--- config.mk ---
export PLATFORM = asap7
export DESIGN_NAME = sync_fifo_param_flat
export DESIGN_NICKNAME = d
export VERILOG_FILES = /design/src/rtl/fifo_pkg.sv /design/src/rtl/sync_fifo_param_if.sv /design/src/rtl/fifo_mem.sv /design/src/rtl/sync_fifo_param.sv /design/src/flat_wrapper.sv
export SDC_FILE = /design/constraint.sdc
export NUM_CORES = 1
export LEC_CHECK = 0
export BUFFER_PORTS_ARGS = -buffer_cell BUFx2_ASAP7_75t_R
export CAP_MARGIN = 15
export CORE_MARGIN = 1
export CORE_UTILIZATION = 45
export CORNER = BC
export CTS_CLUSTER_DIAMETER = 10
export DETAILED_ROUTE_END_ITERATION = 10
export HOLD_SLACK_MARGIN = 2.0
export PLACE_DENSITY = 0.61
export REMOVE_ABC_BUFFERS = 1
export SYNTH_ARGS = -nofsm -noshare
export SYNTH_HDL_FRONTEND = slang
export SYNTH_SLANG_ARGS = --single-unit
--- constraint.sdc ---
# times in ps, capacitances in fF
create_clock -name clk -period 400 [get_ports clk]
set_input_delay 80 -clock clk [delete_from_list [all_inputs] [get_ports clk]]
set_output_delay 80 -clock clk [all_outputs]
set_load 3 [all_outputs]
--- src/rtl/fifo_pkg.sv ---
// fifo_pkg: shared defaults and helpers for sync_fifo_param and its verification environment.
package fifo_pkg;
    localparam int DEF_DATA_WIDTH = 8;
    localparam int DEF_DEPTH      = 16;
    localparam int AF_DEFAULT     = DEF_DEPTH - 2;
    localparam int AE_DEFAULT     = 2;

    function automatic int clog2(input int value);
        int r;
        r = 0;
        while ((1 << r) < value) r++;
        return r;
    endfunction
endpackage

--- src/rtl/sync_fifo_param_if.sv ---
// sync_fifo_param_if: producer/consumer handshake, thresholds and status of sync_fifo_param.
interface sync_fifo_param_if
    import fifo_pkg::*;
#(
    parameter int DATA_WIDTH = DEF_DATA_WIDTH,
    parameter int DEPTH      = DEF_DEPTH
);
    localparam int AW = clog2(DEPTH);
    logic                  wr_en;
    logic [DATA_WIDTH-1:0] data_in;
    logic                  rd_en;
    logic [DATA_WIDTH-1:0] data_out;
    logic                  rd_valid;
    logic                  flush;
    logic [AW:0]           af_thresh;
    logic [AW:0]           ae_thresh;
    logic                  err_clr;
    logic [AW:0]           fifo_count;
    logic                  fifo_full;
    logic                  fifo_empty;
    logic                  fifo_almost_full;
    logic                  fifo_almost_empty;
    logic                  fifo_overflow;
    logic                  fifo_underflow;

    modport master (
        output wr_en, data_in, rd_en, flush, af_thresh, ae_thresh, err_clr,
        input  data_out, rd_valid, fifo_count, fifo_full, fifo_empty,
               fifo_almost_full, fifo_almost_empty, fifo_overflow, fifo_underflow
    );
    modport slave (
        input  wr_en, data_in, rd_en, flush, af_thresh, ae_thresh, err_clr,
        output data_out, rd_valid, fifo_count, fifo_full, fifo_empty,
               fifo_almost_full, fifo_almost_empty, fifo_overflow, fifo_underflow
    );
endinterface

--- src/rtl/fifo_mem.sv ---
// fifo_mem: simple dual-port register array, one write port and one synchronous read port, no reset.
module fifo_mem #(
    parameter int DATA_WIDTH = 8,
    parameter int AW         = 4
) (
    input  logic                  clk,
    input  logic                  wr_en,
    input  logic [AW-1:0]         wr_addr,
    input  logic [DATA_WIDTH-1:0] wr_data,
    input  logic                  rd_en,
    input  logic [AW-1:0]         rd_addr,
    output logic [DATA_WIDTH-1:0] rd_data
);
    logic [DATA_WIDTH-1:0] mem [2**AW];
    logic [DATA_WIDTH-1:0] rd_data_q;

    // A read of the slot being written in the same cycle returns the old word.
    always_ff @(posedge clk) begin
        if (wr_en) mem[wr_addr] <= wr_data;
        if (rd_en) rd_data_q <= mem[rd_addr];
    end

    assign rd_data = rd_data_q;
endmodule

--- src/rtl/sync_fifo_param.sv ---
// sync_fifo_param: parametrised single-clock FIFO with occupancy count, programmable
// almost-full/almost-empty thresholds, registered read strobe, sticky error flags and flush.
module sync_fifo_param
    import fifo_pkg::*;
#(
    parameter int DATA_WIDTH = DEF_DATA_WIDTH,
    parameter int DEPTH      = DEF_DEPTH
) (
    input logic             clk,
    input logic             rst_n,
    sync_fifo_param_if.slave bus
);
    localparam int AW = clog2(DEPTH);

    logic [AW:0]           w_ptr_q, w_ptr_d, r_ptr_q, r_ptr_d, count_q, count_d;
    logic                  rd_valid_q, rd_valid_d, ovf_q, ovf_d, unf_q, unf_d;
    logic                  out_zero_q, out_zero_d;
    logic                  full, empty, rd_acc, wr_acc, wr_do, rd_do;
    logic [DATA_WIDTH-1:0] mem_rd_data;

    always_comb begin
        full       = (w_ptr_q[AW] != r_ptr_q[AW]) && (w_ptr_q[AW-1:0] == r_ptr_q[AW-1:0]);
        empty      = w_ptr_q == r_ptr_q;
        rd_acc     = bus.rd_en && !empty;
        wr_acc     = bus.wr_en && (!full || rd_acc);
        wr_do      = wr_acc && !bus.flush;
        rd_do      = rd_acc && !bus.flush;
        w_ptr_d    = bus.flush ? '0 : w_ptr_q + (AW+1)'(wr_do);
        r_ptr_d    = bus.flush ? '0 : r_ptr_q + (AW+1)'(rd_do);
        count_d    = bus.flush ? '0 : count_q + (AW+1)'(wr_do) - (AW+1)'(rd_do);
        rd_valid_d = rd_do;
        out_zero_d = out_zero_q && !rd_do;
        ovf_d      = (ovf_q && !bus.err_clr) || (bus.wr_en && !wr_acc && !bus.flush);
        unf_d      = (unf_q && !bus.err_clr) || (bus.rd_en && !rd_acc && !bus.flush);
    end

    // The array has no reset, so data_out is forced to zero until the first read after reset.
    always_ff @(posedge clk or negedge rst_n) begin
        if (!rst_n) begin
            w_ptr_q    <= '0;
            r_ptr_q    <= '0;
            count_q    <= '0;
            rd_valid_q <= 1'b0;
            ovf_q      <= 1'b0;
            unf_q      <= 1'b0;
            out_zero_q <= 1'b1;
        end else begin
            w_ptr_q    <= w_ptr_d;
            r_ptr_q    <= r_ptr_d;
            count_q    <= count_d;
            rd_valid_q <= rd_valid_d;
            ovf_q      <= ovf_d;
            unf_q      <= unf_d;
            out_zero_q <= out_zero_d;
        end
    end

    fifo_mem #(.DATA_WIDTH(DATA_WIDTH), .AW(AW)) u_mem (
        .clk     (clk),
        .wr_en   (wr_do),
        .wr_addr (w_ptr_q[AW-1:0]),
        .wr_data (bus.data_in),
        .rd_en   (rd_do),
        .rd_addr (r_ptr_q[AW-1:0]),
        .rd_data (mem_rd_data)
    );

    assign bus.data_out          = out_zero_q ? '0 : mem_rd_data;
    assign bus.rd_valid          = rd_valid_q;
    assign bus.fifo_count        = count_q;
    assign bus.fifo_full         = full;
    assign bus.fifo_empty        = empty;
    assign bus.fifo_almost_full  = count_q >= bus.af_thresh;
    assign bus.fifo_almost_empty = count_q <= bus.ae_thresh;
    assign bus.fifo_overflow     = ovf_q;
    assign bus.fifo_underflow    = unf_q;
endmodule

--- src/flat_wrapper.sv ---
// flat-port wrapper written by rule: the top's interface ports become plain ports
module sync_fifo_param_flat import fifo_pkg::*;
#(
    parameter int DATA_WIDTH = DEF_DATA_WIDTH,
    parameter int DEPTH      = DEF_DEPTH
)
  (clk, rst_n, bus_wr_en, bus_data_in, bus_rd_en, bus_flush, bus_af_thresh, bus_ae_thresh, bus_err_clr, bus_data_out, bus_rd_valid, bus_fifo_count, bus_fifo_full, bus_fifo_empty, bus_fifo_almost_full, bus_fifo_almost_empty, bus_fifo_overflow, bus_fifo_underflow);
  sync_fifo_param_if #(.DATA_WIDTH(DATA_WIDTH), .DEPTH(DEPTH)) bus_i ();
  input logic clk;
  input logic rst_n;
  input wire logic [$bits(bus_i.wr_en)-1:0] bus_wr_en;
  input wire logic [$bits(bus_i.data_in)-1:0] bus_data_in;
  input wire logic [$bits(bus_i.rd_en)-1:0] bus_rd_en;
  input wire logic [$bits(bus_i.flush)-1:0] bus_flush;
  input wire logic [$bits(bus_i.af_thresh)-1:0] bus_af_thresh;
  input wire logic [$bits(bus_i.ae_thresh)-1:0] bus_ae_thresh;
  input wire logic [$bits(bus_i.err_clr)-1:0] bus_err_clr;
  output wire logic [$bits(bus_i.data_out)-1:0] bus_data_out;
  output wire logic [$bits(bus_i.rd_valid)-1:0] bus_rd_valid;
  output wire logic [$bits(bus_i.fifo_count)-1:0] bus_fifo_count;
  output wire logic [$bits(bus_i.fifo_full)-1:0] bus_fifo_full;
  output wire logic [$bits(bus_i.fifo_empty)-1:0] bus_fifo_empty;
  output wire logic [$bits(bus_i.fifo_almost_full)-1:0] bus_fifo_almost_full;
  output wire logic [$bits(bus_i.fifo_almost_empty)-1:0] bus_fifo_almost_empty;
  output wire logic [$bits(bus_i.fifo_overflow)-1:0] bus_fifo_overflow;
  output wire logic [$bits(bus_i.fifo_underflow)-1:0] bus_fifo_underflow;
  assign bus_i.wr_en = bus_wr_en;
  assign bus_i.data_in = bus_data_in;
  assign bus_i.rd_en = bus_rd_en;
  assign bus_i.flush = bus_flush;
  assign bus_i.af_thresh = bus_af_thresh;
  assign bus_i.ae_thresh = bus_ae_thresh;
  assign bus_i.err_clr = bus_err_clr;
  assign bus_data_out = bus_i.data_out;
  assign bus_rd_valid = bus_i.rd_valid;
  assign bus_fifo_count = bus_i.fifo_count;
  assign bus_fifo_full = bus_i.fifo_full;
  assign bus_fifo_empty = bus_i.fifo_empty;
  assign bus_fifo_almost_full = bus_i.fifo_almost_full;
  assign bus_fifo_almost_empty = bus_i.fifo_almost_empty;
  assign bus_fifo_overflow = bus_i.fifo_overflow;
  assign bus_fifo_underflow = bus_i.fifo_underflow;
  sync_fifo_param #(.DATA_WIDTH(DATA_WIDTH), .DEPTH(DEPTH)) u_core (.clk(clk), .rst_n(rst_n), .bus(bus_i));
endmodule
* Yosys cells after proc, flatten, opt, wreduce, memory -nomap -nowiden
Memories as Yosys holds them, arrays and structs flattened. A register that Yosys moved wholly into a read port is not among the register bits.
Cells that the tools add are included.
** Word-level totals
- Bits in registers :: 19
- Bits in writable memories :: 128
- Input port bits :: 24
- Output and inout bits :: 20
- Memories kept :: 1
** Memory list
- u_core.u_mem.mem :: words 16, width 8, read ports 1, clocked after memory_dff 1, write ports 1, line fifo_mem.sv:14 : logic [DATA_WIDTH-1:0] mem [2**AW];
** Cells by class
- Add/sub/neg operators :: 4
- $lt $le $gt $ge :: 2
- Equality and inequality tests :: 3
- Multiplexer cells :: 6
- Reduce and logical (&&, ||, !) cells :: 22
** Operators by type and width (number)
- $add A5 B1 Y5 :: 3
- $mux W5 :: 3
- $logic_and A1 B1 Y1 :: 12
- $mux W8 :: 1
- $logic_not A1 Y1 :: 7
- $eq A5 B5 Y1 :: 1
- $ge A5 B5 Y1 :: 1
- $le A5 B5 Y1 :: 1
- $sub A5 B1 Y5 :: 1
- $eq A4 B4 Y1 :: 1
- $logic_or A1 B1 Y1 :: 3
- $mux W1 :: 2
- $ne A1 B1 Y1 :: 1

* Logic depth before layout (Yosys ltp)
Gate-level depths: netlist (run 1).
- Word-level depth :: 9
- Mapped depth :: 12
- Mapped depth without buffers :: 11

* Cells and area by module
A second synthesis (run 1) with hierarchy kept.
** Unflattened totals
- Cells, all modules :: 858
- Area, all modules :: 111.435 µm²
** By module, submodules not included
- fifo_mem :: instances 1, cells each 701, area each 90.294 µm², sequential area each 39.658 µm²
- sync_fifo_param :: instances 1, cells each 157, area each 21.141 µm², sequential area each 7.203 µm²

* Worst setup path after synthesis (run 1)
OpenSTA, ideal clock, no wires.
- Kind :: input-to-reg
- Start point :: input bus_rd_en
- End point :: register u_core.count_q[4] (netlist: u_core.bus.fifo_count[4])
- Setup time :: 14.6 ps
- Arrival time :: 283.1 ps
- Required time :: 385.4 ps
- Slack :: 102.2 ps
- Cell stages on the path :: 11
- Buffers on the path :: 2
- Cell sequence :: BUFx2 AND2x2 BUFx2 AND3x1 NOR2x1 AND2x2 FAx1 OR4x1 OA21x2 XNOR2x2 AND2x2
** Between the ends
- Longest elaborated chain between the ends :: 7
- Elaborated cells on any way between the ends :: 8
- Classes of those cells :: add/sub (2); mux (1); reduce/logical (5)
** Ends and longest elaborated chain
- from (decl) :: line flat_wrapper.sv:13 : input wire logic [$bits(bus_i.rd_en)-1:0] bus_rd_en;
- $logic_and A1 B1 Y1 (*) :: line sync_fifo_param.sv:24 : rd_acc = bus.rd_en && !empty;
- $logic_or A1 B1 Y1 :: line sync_fifo_param.sv:25 : wr_acc = bus.wr_en && (!full || rd_acc);
- $logic_and A1 B1 Y1 :: line sync_fifo_param.sv:25
- $logic_and A1 B1 Y1 :: line sync_fifo_param.sv:26 : wr_do = wr_acc && !bus.flush;
- $add A5 B1 Y5 :: line sync_fifo_param.sv:30 : count_d = bus.flush ? '0 : count_q + (AW+1)'(wr_do) - (AW+1)'(rd_do);
- $sub A5 B1 Y5 (*) :: line sync_fifo_param.sv:30
- $mux W5 (*) :: line sync_fifo_param.sv:30
- named net u_core.count_d[4] :: line sync_fifo_param.sv:15 : logic [AW:0] w_ptr_q, w_ptr_d, r_ptr_q, r_ptr_d, count_q, count_d;
- to (signal assigned) :: line sync_fifo_param.sv:50 : count_q <= count_d;
- to (decl) :: line sync_fifo_param.sv:15
Mark *: on every way through the listed nets, which the timed path passes. The rest lies on a longest branch.

* Worst setup path after layout (run 1)
- Start point :: register u_core.count_q[1] (netlist: u_core.bus.fifo_count[1])
- End point :: output bus_fifo_almost_full
** Between the ends
- Longest elaborated chain between the ends :: 1
** Ends and longest elaborated chain
- $ge A5 B5 Y1 :: line sync_fifo_param.sv:73 : assign bus.fifo_almost_full = count_q >= bus.af_thresh;
- to (decl) :: line flat_wrapper.sv:23 : output wire logic [$bits(bus_i.fifo_almost_full)-1:0] bus_fifo_almost_full;
Every way passes these cells.

==> out/metrics.csv, run 1 <==
metric;value;unit
Hold Crit Class;in2async;
Post-CTS Resized;0;
Register Area;46.9;µm²
Pre-Repair DR Iteration Count;4;
sequential share of power;0.415;
routed wl M3;1200;µm
xor/xnor share of the synthesized area;0.0166;
final wirelength;2480;µm
# IOs;44;
drt wl/cell;2.25;µm
crit path cell chain;OA211x2 -> AOI21x1 -> MAJx2 -> MAJx2 -> MAJx2 -> BUFx2;
Cell Area, Synth;116;µm²
Hold Violations, Final;0;
Crit path buffers/inverters;1;
Comb power frac;0.194;
Slew headroom;0.125;
die area;326;µm²
compound-gate portion of the synthesized area;0.210;
outcome;finished, final reports clean;
Synth area leaders;DFFHQNx1 (34%), AND3x1 (12%), AO21x1 (8.4%);
first-pass GRT wire length;3790;µm
area grow syn2layout;7.26;%
Slew @ Worst Pin;280;ps
Clk pwr share;0.391;
Starting DRT DRC Count;194;
filler instances;1345;
cts hold-fix bufs;0;
family with the most delay on the worst path;flip-flops;
Crit-path slowest cell;DFFASRHQNx1;
Final Max Slew Viols;0;
largest net degree at the start of global routing;133;
vias in the first global route;7002;
synth warn;1;
Pwr Density;12700;nW/µm²
DIE HEIGHT;18.1;µm
CTS tree;built;
CP Data Arrival Time;252;ps
M4 WL post-DR;165;µm
FP Rows;59;
post-layout min period;332;ps
post-synthesis simple-gate area fraction;0.245;
Port Buffer Count;43;
fmax;3010;MHz
clock sink total;155;
post-route ant nets;0;
Setup Skew;4.69;ps
via/cell ratio;7.33;
cell with the most instances after synthesis;AND3x1;
setup ws final;68.3;ps
period utilisation layout;0.829;
endpoint class of the critical path;primary output;
core area;255;µm²
switch share;0.279;
DPL Wire Length;1570;µm
Yosys cell types;33;
adder and majority gate portion of the synthesized area;0.00966;
largest family of logic cells by synthesized area;simple AND/OR/NAND/NOR gates;
P_sw;442;µW
postcts setup bufs;0;
DRC viols;0;
Die W;18.1;µm
Internal Pwr Total;1140;µW
max-cap violation count;0;
Ant. Diodes;0;
register area share after synthesis;0.403;
Required @ worst endpoint;320;ps
Yosys top cell by area;DFFHQNx1;
clock slew at reported path FFs;15;ps
flip-flop and latch count after synthesis;155;
unrepaired setup endpoints after global routing;false;
total number of vias;8053;
CP Max Fanout;9;
cell count after synthesis;953;
Mean Syn Cell Area;0.122;µm²
kind of critical path;reg2out;
highest metal used;M5;
clk buf depth;2;
prevailing post-synth register cell;DFFHQNx1;
GRT Resource Usage Total;0.0922;
Final Util;0.488;
final RePlAce weighted congestion;0.545;
CTS buffer count;17;
Post-synth top cells;AND3x1 (158), INVx1 (152), DFFHQNx1 (136);
Final Setup Violations;0;
Setup WS pre-CTS;81.3;ps
Synth top area share;0.341;
root buffer cell;BUFx4;
grt total ovfl;0;
share of layout cells above drive strength 1;0.246;
DRT M2 WL;1080;µm
CP peak stage delay;70;ps
Nets;993;
Initial Utilization;0.455;
CP dominant cell by count;MAJx2;
CP Launch Type;flop;
Worst VDD drop;5.42;mV
fraction of registers with async set/reset;0.123;
Multi-input gate area;55.9;µm²
number of H-tree levels;4;
Clk Latency, worst-skew pair;64;ps
Pleak;0.0817;µW
## sequential cells by signal, summed over array words and instances (netlist names), 5 cells and up
| signal | count |
|---|---|
| u_core.u_mem.mem | 128 |
| u_core.w_ptr_q | 5 |
| u_core.u_mem.rd_data | 8 |
| u_core.bus.fifo_count | 5 |
| u_core.r_ptr_q | 5 |
## through the flow
| step | power, µW | hold slack [ps] | setup TNS, ps | cell area (µm²) | cells |
|---|---|---|---|---|---|
| 4_1_cts | 1590 | 22.6 | 0 | 125 | 1099 |
| 6_report | 1580 | 23.3 | 0 | 125 | 1099 |
| 2_1_floorplan | 925 | 35.2 | -34688 | 110 | 894 |
| 3_3_place_gp | 982 | 36.2 | 0 | 118 | 1067 |
| 3_5_place_dp | 982 | 36.5 | 0 | 118 | 1067 |
| 5_1_grt | 1620 | 22.8 | 0 | 125 | 1099 |
## placed cells by master (no fill, tap or decap), types with 2 or more instances in the layout
| cell | n |
|---|---|
| NAND2x2 | 13 |
| OR5x1 | 2 |
| OR4x1 | 6 |
| MAJx2 | 7 |
| DFFHQNx1 | 136 |
| AND3x1 | 158 |
| OA31x2 | 8 |
| DFFASRHQNx1 | 19 |
| NOR2x1 | 6 |
| TIEHIx1 | 19 |
| OA211x2 | 67 |
| BUFx3 | 8 |
| INVx3 | 2 |
| AOI21x1 | 11 |
| XOR2x2 | 6 |
| OA21x2 | 7 |
| OR3x1 | 35 |
| BUFx6f | 4 |
| AND2x2 | 17 |
| NAND2x1 | 74 |
| AO32x1 | 2 |
| INVx1 | 152 |
| AO21x2 | 20 |
| AO21x1 | 112 |
| INVx6 | 5 |
| BUFx24 | 2 |
| BUFx2 | 44 |
| XNOR2x2 | 6 |
| AOI211x1 | 2 |
| BUFx10 | 16 |
| OAI21x1 | 4 |
| CKINVDCx6p67 | 3 |
## worst paths after layout
check | start | to | slack [ps] | cells after the start
worst min-delay path | rst_n | u_core.bus.fifo_underflow$_DFF_PN0_ | 23 | 1
worst min register to register | u_core.u_mem.mem[15][0]$_DFFE_PP_ | u_core.u_mem.mem[15][0]$_DFFE_PP_ | 36 | 1
worst max-delay path | u_core.bus.fifo_count[1]$_DFF_PN0_ | bus_fifo_almost_full | 68 | 6
min in group clk | bus_flush | u_core.bus.fifo_count[1]$_DFF_PN0_ | 29 | 2
worst max register to register | u_core.r_ptr_q[3]$_DFF_PN0_ | u_core.bus.fifo_count[4]$_DFF_PN0_ | 74 | 11
max in group asynchronous | rst_n | u_core.out_zero_q$_DFF_PN1_ | 341 | 1
## layout make-up
cell class / instances / area share
clock buffer: 22 / 0.0374
clock inverter: 10 / 0.0143
inverter: 153 / 0.0538
multi-input combinational: 567 / 0.449
sequential: 155 / 0.376
tap: 118 / 0.0276
tie: 19 / 0.00667
timing repair buffer: 55 / 0.0354
## layer usage
| layer | global-route usage | vias to the layer above |
|---|---|---|
| M2 | 0.231 | 4465 |
| M6 | 0 | 0 |
| M4 | 0.0175 | 29 |
| M7 | 0 | - |
| M5 | 0.0169 | 0 |
| M3 | 0.184 | 373 |
| M1 | - | 3186 |
## power by group through the flow
stage | combinational [µW] | clock [µW] | sequential, µW
after detailed placement | 305 | 0 | 677
after floorplan | 242 | 0 | 683
after CTS | 306 | 622 | 659
after global placement | 305 | 0 | 677
after global routing | 320 | 639 | 660
final | 307 | 619 | 658
## kinds of logic after synthesis
logic type	count (synthesis)
buffers and inverters	230
DFF	155
xor gates and xnor gates	12
AOI/OAI and AO/OA	233
adders and majority gates	8
and+or+nand+nor	314
other	1
Power figures use the tool's default switching activity.
==> run 2: changes to the inputs <==
--- a/config.mk
+++ b/config.mk
@@ -5,6 +5,7 @@
 export SDC_FILE = /design/constraint.sdc
 export NUM_CORES = 1
 export LEC_CHECK = 0
+export ABC_AREA = 1
 export BUFFER_PORTS_ARGS = -buffer_cell BUFx2_ASAP7_75t_R
 export CAP_MARGIN = 15
 export CORE_MARGIN = 1
@@ -13,7 +14,7 @@
 export CTS_CLUSTER_DIAMETER = 10
 export DETAILED_ROUTE_END_ITERATION = 10
 export HOLD_SLACK_MARGIN = 2.0
-export PLACE_DENSITY = 0.61
+export PLACE_DENSITY = 0.63
 export REMOVE_ABC_BUFFERS = 1
 export SYNTH_ARGS = -nofsm -noshare
 export SYNTH_HDL_FRONTEND = slang
==> constraint.sdc (replaced) <==
# times in ps, capacitances in fF
create_clock -name clk -period 270 [get_ports clk]
set_input_delay 54 -clock clk [delete_from_list [all_inputs] [get_ports clk]]
set_output_delay 54 -clock clk [all_outputs]
set_load 3 [all_outputs]
==> run 2 against run 1 <==
Hold slack got worse by 18 ps. Clock skew shrank 0.20 ps. Area after synthesis is 1.2% higher. Total power rose by 49%. Critical path type is now reg2reg. Largest cell class unchanged.
==> out/metrics.csv, run 2 <==
metric;value;unit
cell with the most instances after synthesis;OAI21x1;
endpoint class of the critical path;flop;
most frequent cells in the layout;OAI21x1 (197), AO21x1 (170), DFFHQNx1 (136), INVx1 (119), BUFx2 (49);
root buffer cell;BUFx4;
flip-flop and latch count after synthesis;155;
Setup Skew;4.49;ps
vias in the first global route;7112;
worst reg2reg setup slack;7;ps
Top Usage Layer GRT;M2;
Required @ worst endpoint;319;ps
P_sw;667;µW
outcome;finished, final reports clean;
kind of critical path;reg2reg;
Cell Area, Synth;118;µm²
share of layout cells above drive strength 1;0.226;
max FFs per register;128;
Hold Crit Class;in2reg;
number of H-tree levels;4;
Synth area leaders;DFFHQNx1 (34%), OAI21x1 (20%), AO21x1 (13%);
first-pass GRT wire length;3820;µm
core area;256;µm²
fraction of registers with async set/reset;0.123;
prevailing post-synth register cell;DFFHQNx1;
sequential share of power;0.426;
Pwr Density;18100;nW/µm²
CP Data Arrival Time;312;ps
drt wl/cell;2.21;µm
switch share;0.282;
dpl cells;1070;
Mean Syn Cell Area;0.129;µm²
register area share after synthesis;0.399;
Final Setup Violations;0;
Cell Count, Final, Fillers Out;1122;
Ant. Diodes;0;
Worst Hold Path EP;u_core.u_mem.mem[15][3]$_DFFE_PP_;
unrepaired setup endpoints after global routing;true;
Clk pwr share;0.363;
FP Rows;59;
DIE HEIGHT;18.2;µm
cell count after synthesis;915;
Reg2Reg Depth;13;
post-route ant nets;0;
Starting DRT DRC Count;164;
Slew @ Worst Pin;166;ps
fmax;3800;MHz
post-layout min period;263;ps
Pleak;0.0851;µW
clock sink total;155;
setup ws final;6.76;ps
Post-synth top cells;OAI21x1 (197), AO21x1 (170), DFFHQNx1 (136);
period utilisation layout;0.975;
Pre-Repair DR Iteration Count;4;
clock slew at reported path FFs;12;ps
WHS;4.84;ps
die area;330;µm²
Synth top area share;0.337;
crit path cell chain;XOR2x1 -> NOR2x1 -> NAND2x2 -> NOR2x2 -> AOI21x1 -> INVx3 -> OR2x2 -> INVx1 -> FAx1 -> INVx1 -> AO32x1 -> XOR2x2 -> NOR2x1;
Crit-path slowest cell;DFFASRHQNx1;
Reg2Reg Capture Point;u_core.bus.fifo_count[4]$_DFF_PN0_;
area grow syn2layout;11.4;%
CTS buffer count;17;
largest net degree at the start of global routing;68;
DRC viols;0;
final RePlAce weighted congestion;0.566;
FF-to-FF Start;u_core.r_ptr_q[0]$_DFF_PN0_;
final wirelength;2480;µm
via/cell ratio;7.24;
DPL Wire Length;1720;µm
Biggest register;u_core.u_mem.mem;
Clk Latency, worst-skew pair;64;ps
most common cell after layout, fill and taps aside;OAI21x1;
Crit path buffers/inverters;3;
M4 Track Usage GR;0.0256;
Hold Violations, Final;0;
clk buf depth;2;
Worst VDD drop;6.99;mV
grt total ovfl;0;
Nets;1016;
Setup WS pre-CTS;5.82;ps
Comb power frac;0.210;
Yosys cell types;34;
Final Max Slew Viols;0;
total number of vias;8122;
Slew headroom;0.482;
Internal Pwr Total;1700;µW
CP peak stage delay;49;ps
Port Buffer Count;43;
GRT Resource Usage Total;0.0932;
CP Launch Type;flop;
Die W;18.2;µm
# IOs;44;
Initial Utilization;0.459;
CP Max Fanout;4;
synth warn;1;
hold path start;bus_data_in[3];
M2 usage;0.222;
max-cap violation count;0;
family with the most delay on the worst path;simple AND/OR/NAND/NOR gates;
Yosys top cell by area;DFFHQNx1;
M3 usage;0.189;
hold path depth;3;
CTS tree;built;
==> run 2: cell types whose count changed after synthesis, sizes merged, moves of 6 or more <==
cell and delta:
OR3 -35, OA21 +41, INV -30, AND3 -148, NOR2 +33, OA31 -8, AND2 -11, NAND2 -33
OA211 -67, AOI21 +6, OAI21 +193, AO21 +38, BUF -13
==> run 2: cells by family after synthesis <==
logic type | after synthesis | synth area share
other | 1 | 0.000372
DFF | 155 | 0.399
xor gates and xnor gates | 14 | 0.0196
AOI/OAI and AO/OA | 441 | 0.390
and+or+nand+nor | 114 | 0.0968
adders and majority gates | 3 | 0.00397
buffers and inverters | 187 | 0.0903
==> run 2: layer usage <==
layer	vias up	routed length [µm]
M7	-	0
M6	0	0
M5	0	37
M4	40	203
M3	351	1230
M2	4567	1010
M1	3164	-
==> run 2: final cells by class <==
class                      instances  area [µm²]
fill                            1357         125
multi-input combinational        572        60.1
sequential                       155        46.9
timing repair buffer             103        8.91
inverter                         123        5.51
clock buffer                      25        4.77
tap                              118        3.44
tie                               19       0.831
clock inverter                     7       0.627
==> run 2: worst min-delay path, stage by stage <==
cell	delay, ps
BUFx2	12
NOR2x1	7
AOI21x1	5
==> run 2: through the flow <==
stage	TNS (ps)	total power, µW	util	instance area (µm²)
5_1_grt	-3.29	2420	0.511	131
2_1_floorplan	-21592	1410	-	113
3_5_place_dp	0	1500	0.483	124
6_report	0	2370	0.511	131
3_3_place_gp	0	1500	0.483	124
4_1_cts	0	2350	0.505	130
==> run 2: worst max-delay path by stage <==
stage                                       startpoint                            endpoint  slack [ps]  cells past startpoint
global route               u_core.r_ptr_q[3]$_DFF_PN0_  u_core.bus.fifo_count[4]$_DFF_PN0_          -3                     13
finish                     u_core.r_ptr_q[0]$_DFF_PN0_  u_core.bus.fifo_count[4]$_DFF_PN0_           7                     13
floorplan                  u_core.r_ptr_q[0]$_DFF_PN0_         u_core.r_ptr_q[2]$_DFF_PN0_        -201                      5
global placement           u_core.r_ptr_q[0]$_DFF_PN0_  u_core.bus.fifo_count[4]$_DFF_PN0_           9                     13
CTS                 u_core.bus.fifo_count[1]$_DFF_PN0_               bus_fifo_almost_empty           4                      6
detailed placement                           bus_flush  u_core.bus.fifo_count[4]$_DFF_PN0_           6                     13
==> run 2: power by group through the flow <==
stage / sequential (µW) / clock [µW] / combinational (µW)
5_1_grt: 1010 / 890 / 520
3_3_place_gp: 1040 / 0 / 462
6_report: 1010 / 860 / 497
3_5_place_dp: 1040 / 0 / 465
4_1_cts: 1010 / 862 / 471
2_1_floorplan: 1040 / 0 / 366
==> run 2: repair_timing <==
action	4_1_cts	5_1_grt
gates resized for setup	0	3
endpoints found under the hold margin	18	5
hold buffers	1	4
endpoints found under the setup margin	1	25
pin swaps	0	7
setup buffers	2	13
==> run 3: changes to the inputs <==
--- a/config.mk
+++ b/config.mk
@@ -5,7 +5,6 @@
 export SDC_FILE = /design/constraint.sdc
 export NUM_CORES = 1
 export LEC_CHECK = 0
-export ABC_AREA = 1
 export BUFFER_PORTS_ARGS = -buffer_cell BUFx2_ASAP7_75t_R
 export CAP_MARGIN = 15
 export CORE_MARGIN = 1
==> run 3 against run 2 <==
Combinational power fell by 4%. Die area fell by 1.0%. The flow now finishes with violations (setup timing). Global-route usage fell by 0.23 points. Fmax fell by 3.5%. Total power fell by 4.6%. Hold slack improved by 3.5 ps. Count of clock-buffer cells in the layout fell by 3. Flip-flop and latch count did not move. Register-to-register slack got worse by 9.6 ps. Cell area fell by 3.4%. Routed wire length fell by 2.0%. Highest routed layer unchanged. Clock power fell by 6.0%.
==> out/metrics.csv, run 3 (same netlist as run 1, synthesis figures left out) <==
metric;value;unit
Worst VDD drop;7.71;mV
share of layout cells above drive strength 1;0.269;
final wirelength;2430;µm
Reg2Reg Depth;11;
Hold Crit Class;in2reg;
Reg2Reg Capture Point;u_core.bus.fifo_count[4]$_DFF_PN0_;
Clk Latency, worst-skew pair;63;ps
Pre-Repair DR Iteration Count;4;
Crit path buffers/inverters;1;
Setup Skew;4.54;ps
crit path to;u_core.bus.fifo_count[4]$_DFF_PN0_;
vias in the first global route;7125;
Hold Violations, Final;0;
total number of vias;8098;
DPL Wire Length;1580;µm
Slew @ Worst Pin;156;ps
Final Cell Area;127;µm²
FP Rows;59;
WHS;8.36;ps
clock slew at reported path FFs;12;ps
drt wl/cell;2.15;µm
Die W;18.1;µm
area grow syn2layout;8.90;%
Nets;1023;
Final Max Slew Viols;0;
unrepaired setup endpoints after global routing;true;
setup ws final;-2.88;ps
DIE HEIGHT;18.1;µm
post-layout min period;273;ps
fmax;3660;MHz
CP Max Fanout;4;
# IOs;44;
DRC viols;0;
cell area after placement;120;µm²
clk buf depth;2;
Port Buffer Count;43;
largest net degree at the start of global routing;76;
CTS buffer count;17;
family with the most delay on the worst path;simple AND/OR/NAND/NOR gates;
most frequent cells in the layout;AND3x1 (158), INVx1 (151), DFFHQNx1 (136), AO21x1 (112), NAND2x1 (74);
via/cell ratio;7.17;
Crit-path slowest cell;DFFASRHQNx1;
Starting DRT DRC Count;168;
first-pass GRT wire length;3780;µm
Pleak;0.0847;µW
period utilisation layout;1.01;
CP Data Arrival Time;320;ps
most common cell after layout, fill and taps aside;AND3x1;
Pwr Density;17800;nW/µm²
endpoint class of the critical path;flop;
worst reg2reg setup slack;-3;ps
crit path cell chain;XOR2x2 -> OR5x1 -> INVx2 -> OA21x2 -> NOR2x1 -> AND2x2 -> FAx1 -> OR4x1 -> OA21x2 -> XNOR2x2 -> AND2x2;
CP Launch Type;flop;
die area;326;µm²
max FFs per register;128;
stages on the worst setup path;11;
Biggest register;u_core.u_mem.mem;
Required @ worst endpoint;317;ps
root buffer cell;BUFx4;
failing checks;setup timing;
grt total ovfl;0;
Final Util;0.495;
hold path depth;3;
FF-to-FF Start;u_core.w_ptr_q[0]$_DFF_PN0_;
Final Setup Violations;1;
start point of the critical path;u_core.w_ptr_q[0]$_DFF_PN0_;
max-cap violation count;0;
final RePlAce weighted congestion;0.553;
GRT Resource Usage Total;0.0909;
CP peak stage delay;44;ps
clock sink total;155;
Initial Utilization;0.455;
outcome;finished, violations left;
Final Power;2260;µW
Slew headroom;0.512;
Ant. Diodes;0;
post-route ant nets;0;
number of H-tree levels;4;
kind of critical path;reg2reg;
CTS tree;built;
core area;255;µm²
## run 3: cell types whose count changed in the layout (fill, tap and decap cells not counted), moves of 10 or more
cell and delta:
BUFx3 -10, NOR2x1 -31, NAND2x1 +36, OAI21x1 -193, OA211x2 +67, AO21x1 -58
INVx1 +32, AO21x2 +20, OR3x1 +35, AND3x1 +148, OA21x2 -41, AND2x2 +11
## run 3: power by group
group	leakage (µW)	internal (µW)	switching [µW]
clock network	0.00457	440	368
logic	0.0564	252	225
registers	0.0238	937	32.6
total	0.0847	1630	626
## run 3: tightest hold or removal path, cell delays in order
cell,delay [ps]
BUFx2,10
INVx1,5
AO32x1,13
## run 3: layer usage
metal / global-route usage / wire (µm)
M7: 0 / 0
M6: 0 / 0
M5: 0.0163 / 31
M4: 0.0153 / 177
M3: 0.181 / 1180
M2: 0.230 / 1050
## run 3: how the worst min path moves through the flow
stage               slack (ps)                                  end                         startpoint
finish                       8  u_core.bus.fifo_underflow$_DFF_PN0_                        bus_err_clr
global route                 5  u_core.bus.fifo_underflow$_DFF_PN0_                        bus_err_clr
CTS                          7   u_core.bus.fifo_overflow$_DFF_PN0_                        bus_err_clr
detailed placement          37    u_core.u_mem.mem[15][0]$_DFFE_PP_  u_core.u_mem.mem[15][0]$_DFFE_PP_
global placement            36    u_core.u_mem.mem[15][0]$_DFFE_PP_  u_core.u_mem.mem[15][0]$_DFFE_PP_
floorplan                   28          u_core.out_zero_q$_DFF_PN1_                              rst_n
## run 3: cell type report
cell class | instances | area, µm²
fillers | 1374 | 129
multi-input cells | 567 | 55.9
flip-flops and latches | 155 | 46.9
repair buffers | 85 | 7.28
inverters | 153 | 6.72
clock buffers | 22 | 4.05
well taps | 118 | 3.44
clock inverters | 10 | 1.41
tie cells | 19 | 0.831
## run 3: timing repair
action                                  CTS  global route
hold buffers                              1             0
pin swaps                                10             4
hold endpoints to repair                 18             0
endpoints found under the setup margin    5             5
setup buffers                             6             5
resized for setup                         6             1
## run 3: stage by stage
step	setup slack (ps)	TNS, ps	cells
after floorplan	-379	-55046	894
after global placement	2.98	0	1086
after detailed placement	1.55	0	1086
after CTS	-2.50	-3.32	1124
after global routing	-9.46	-28.6	1129
final	-2.88	-2.88	1129
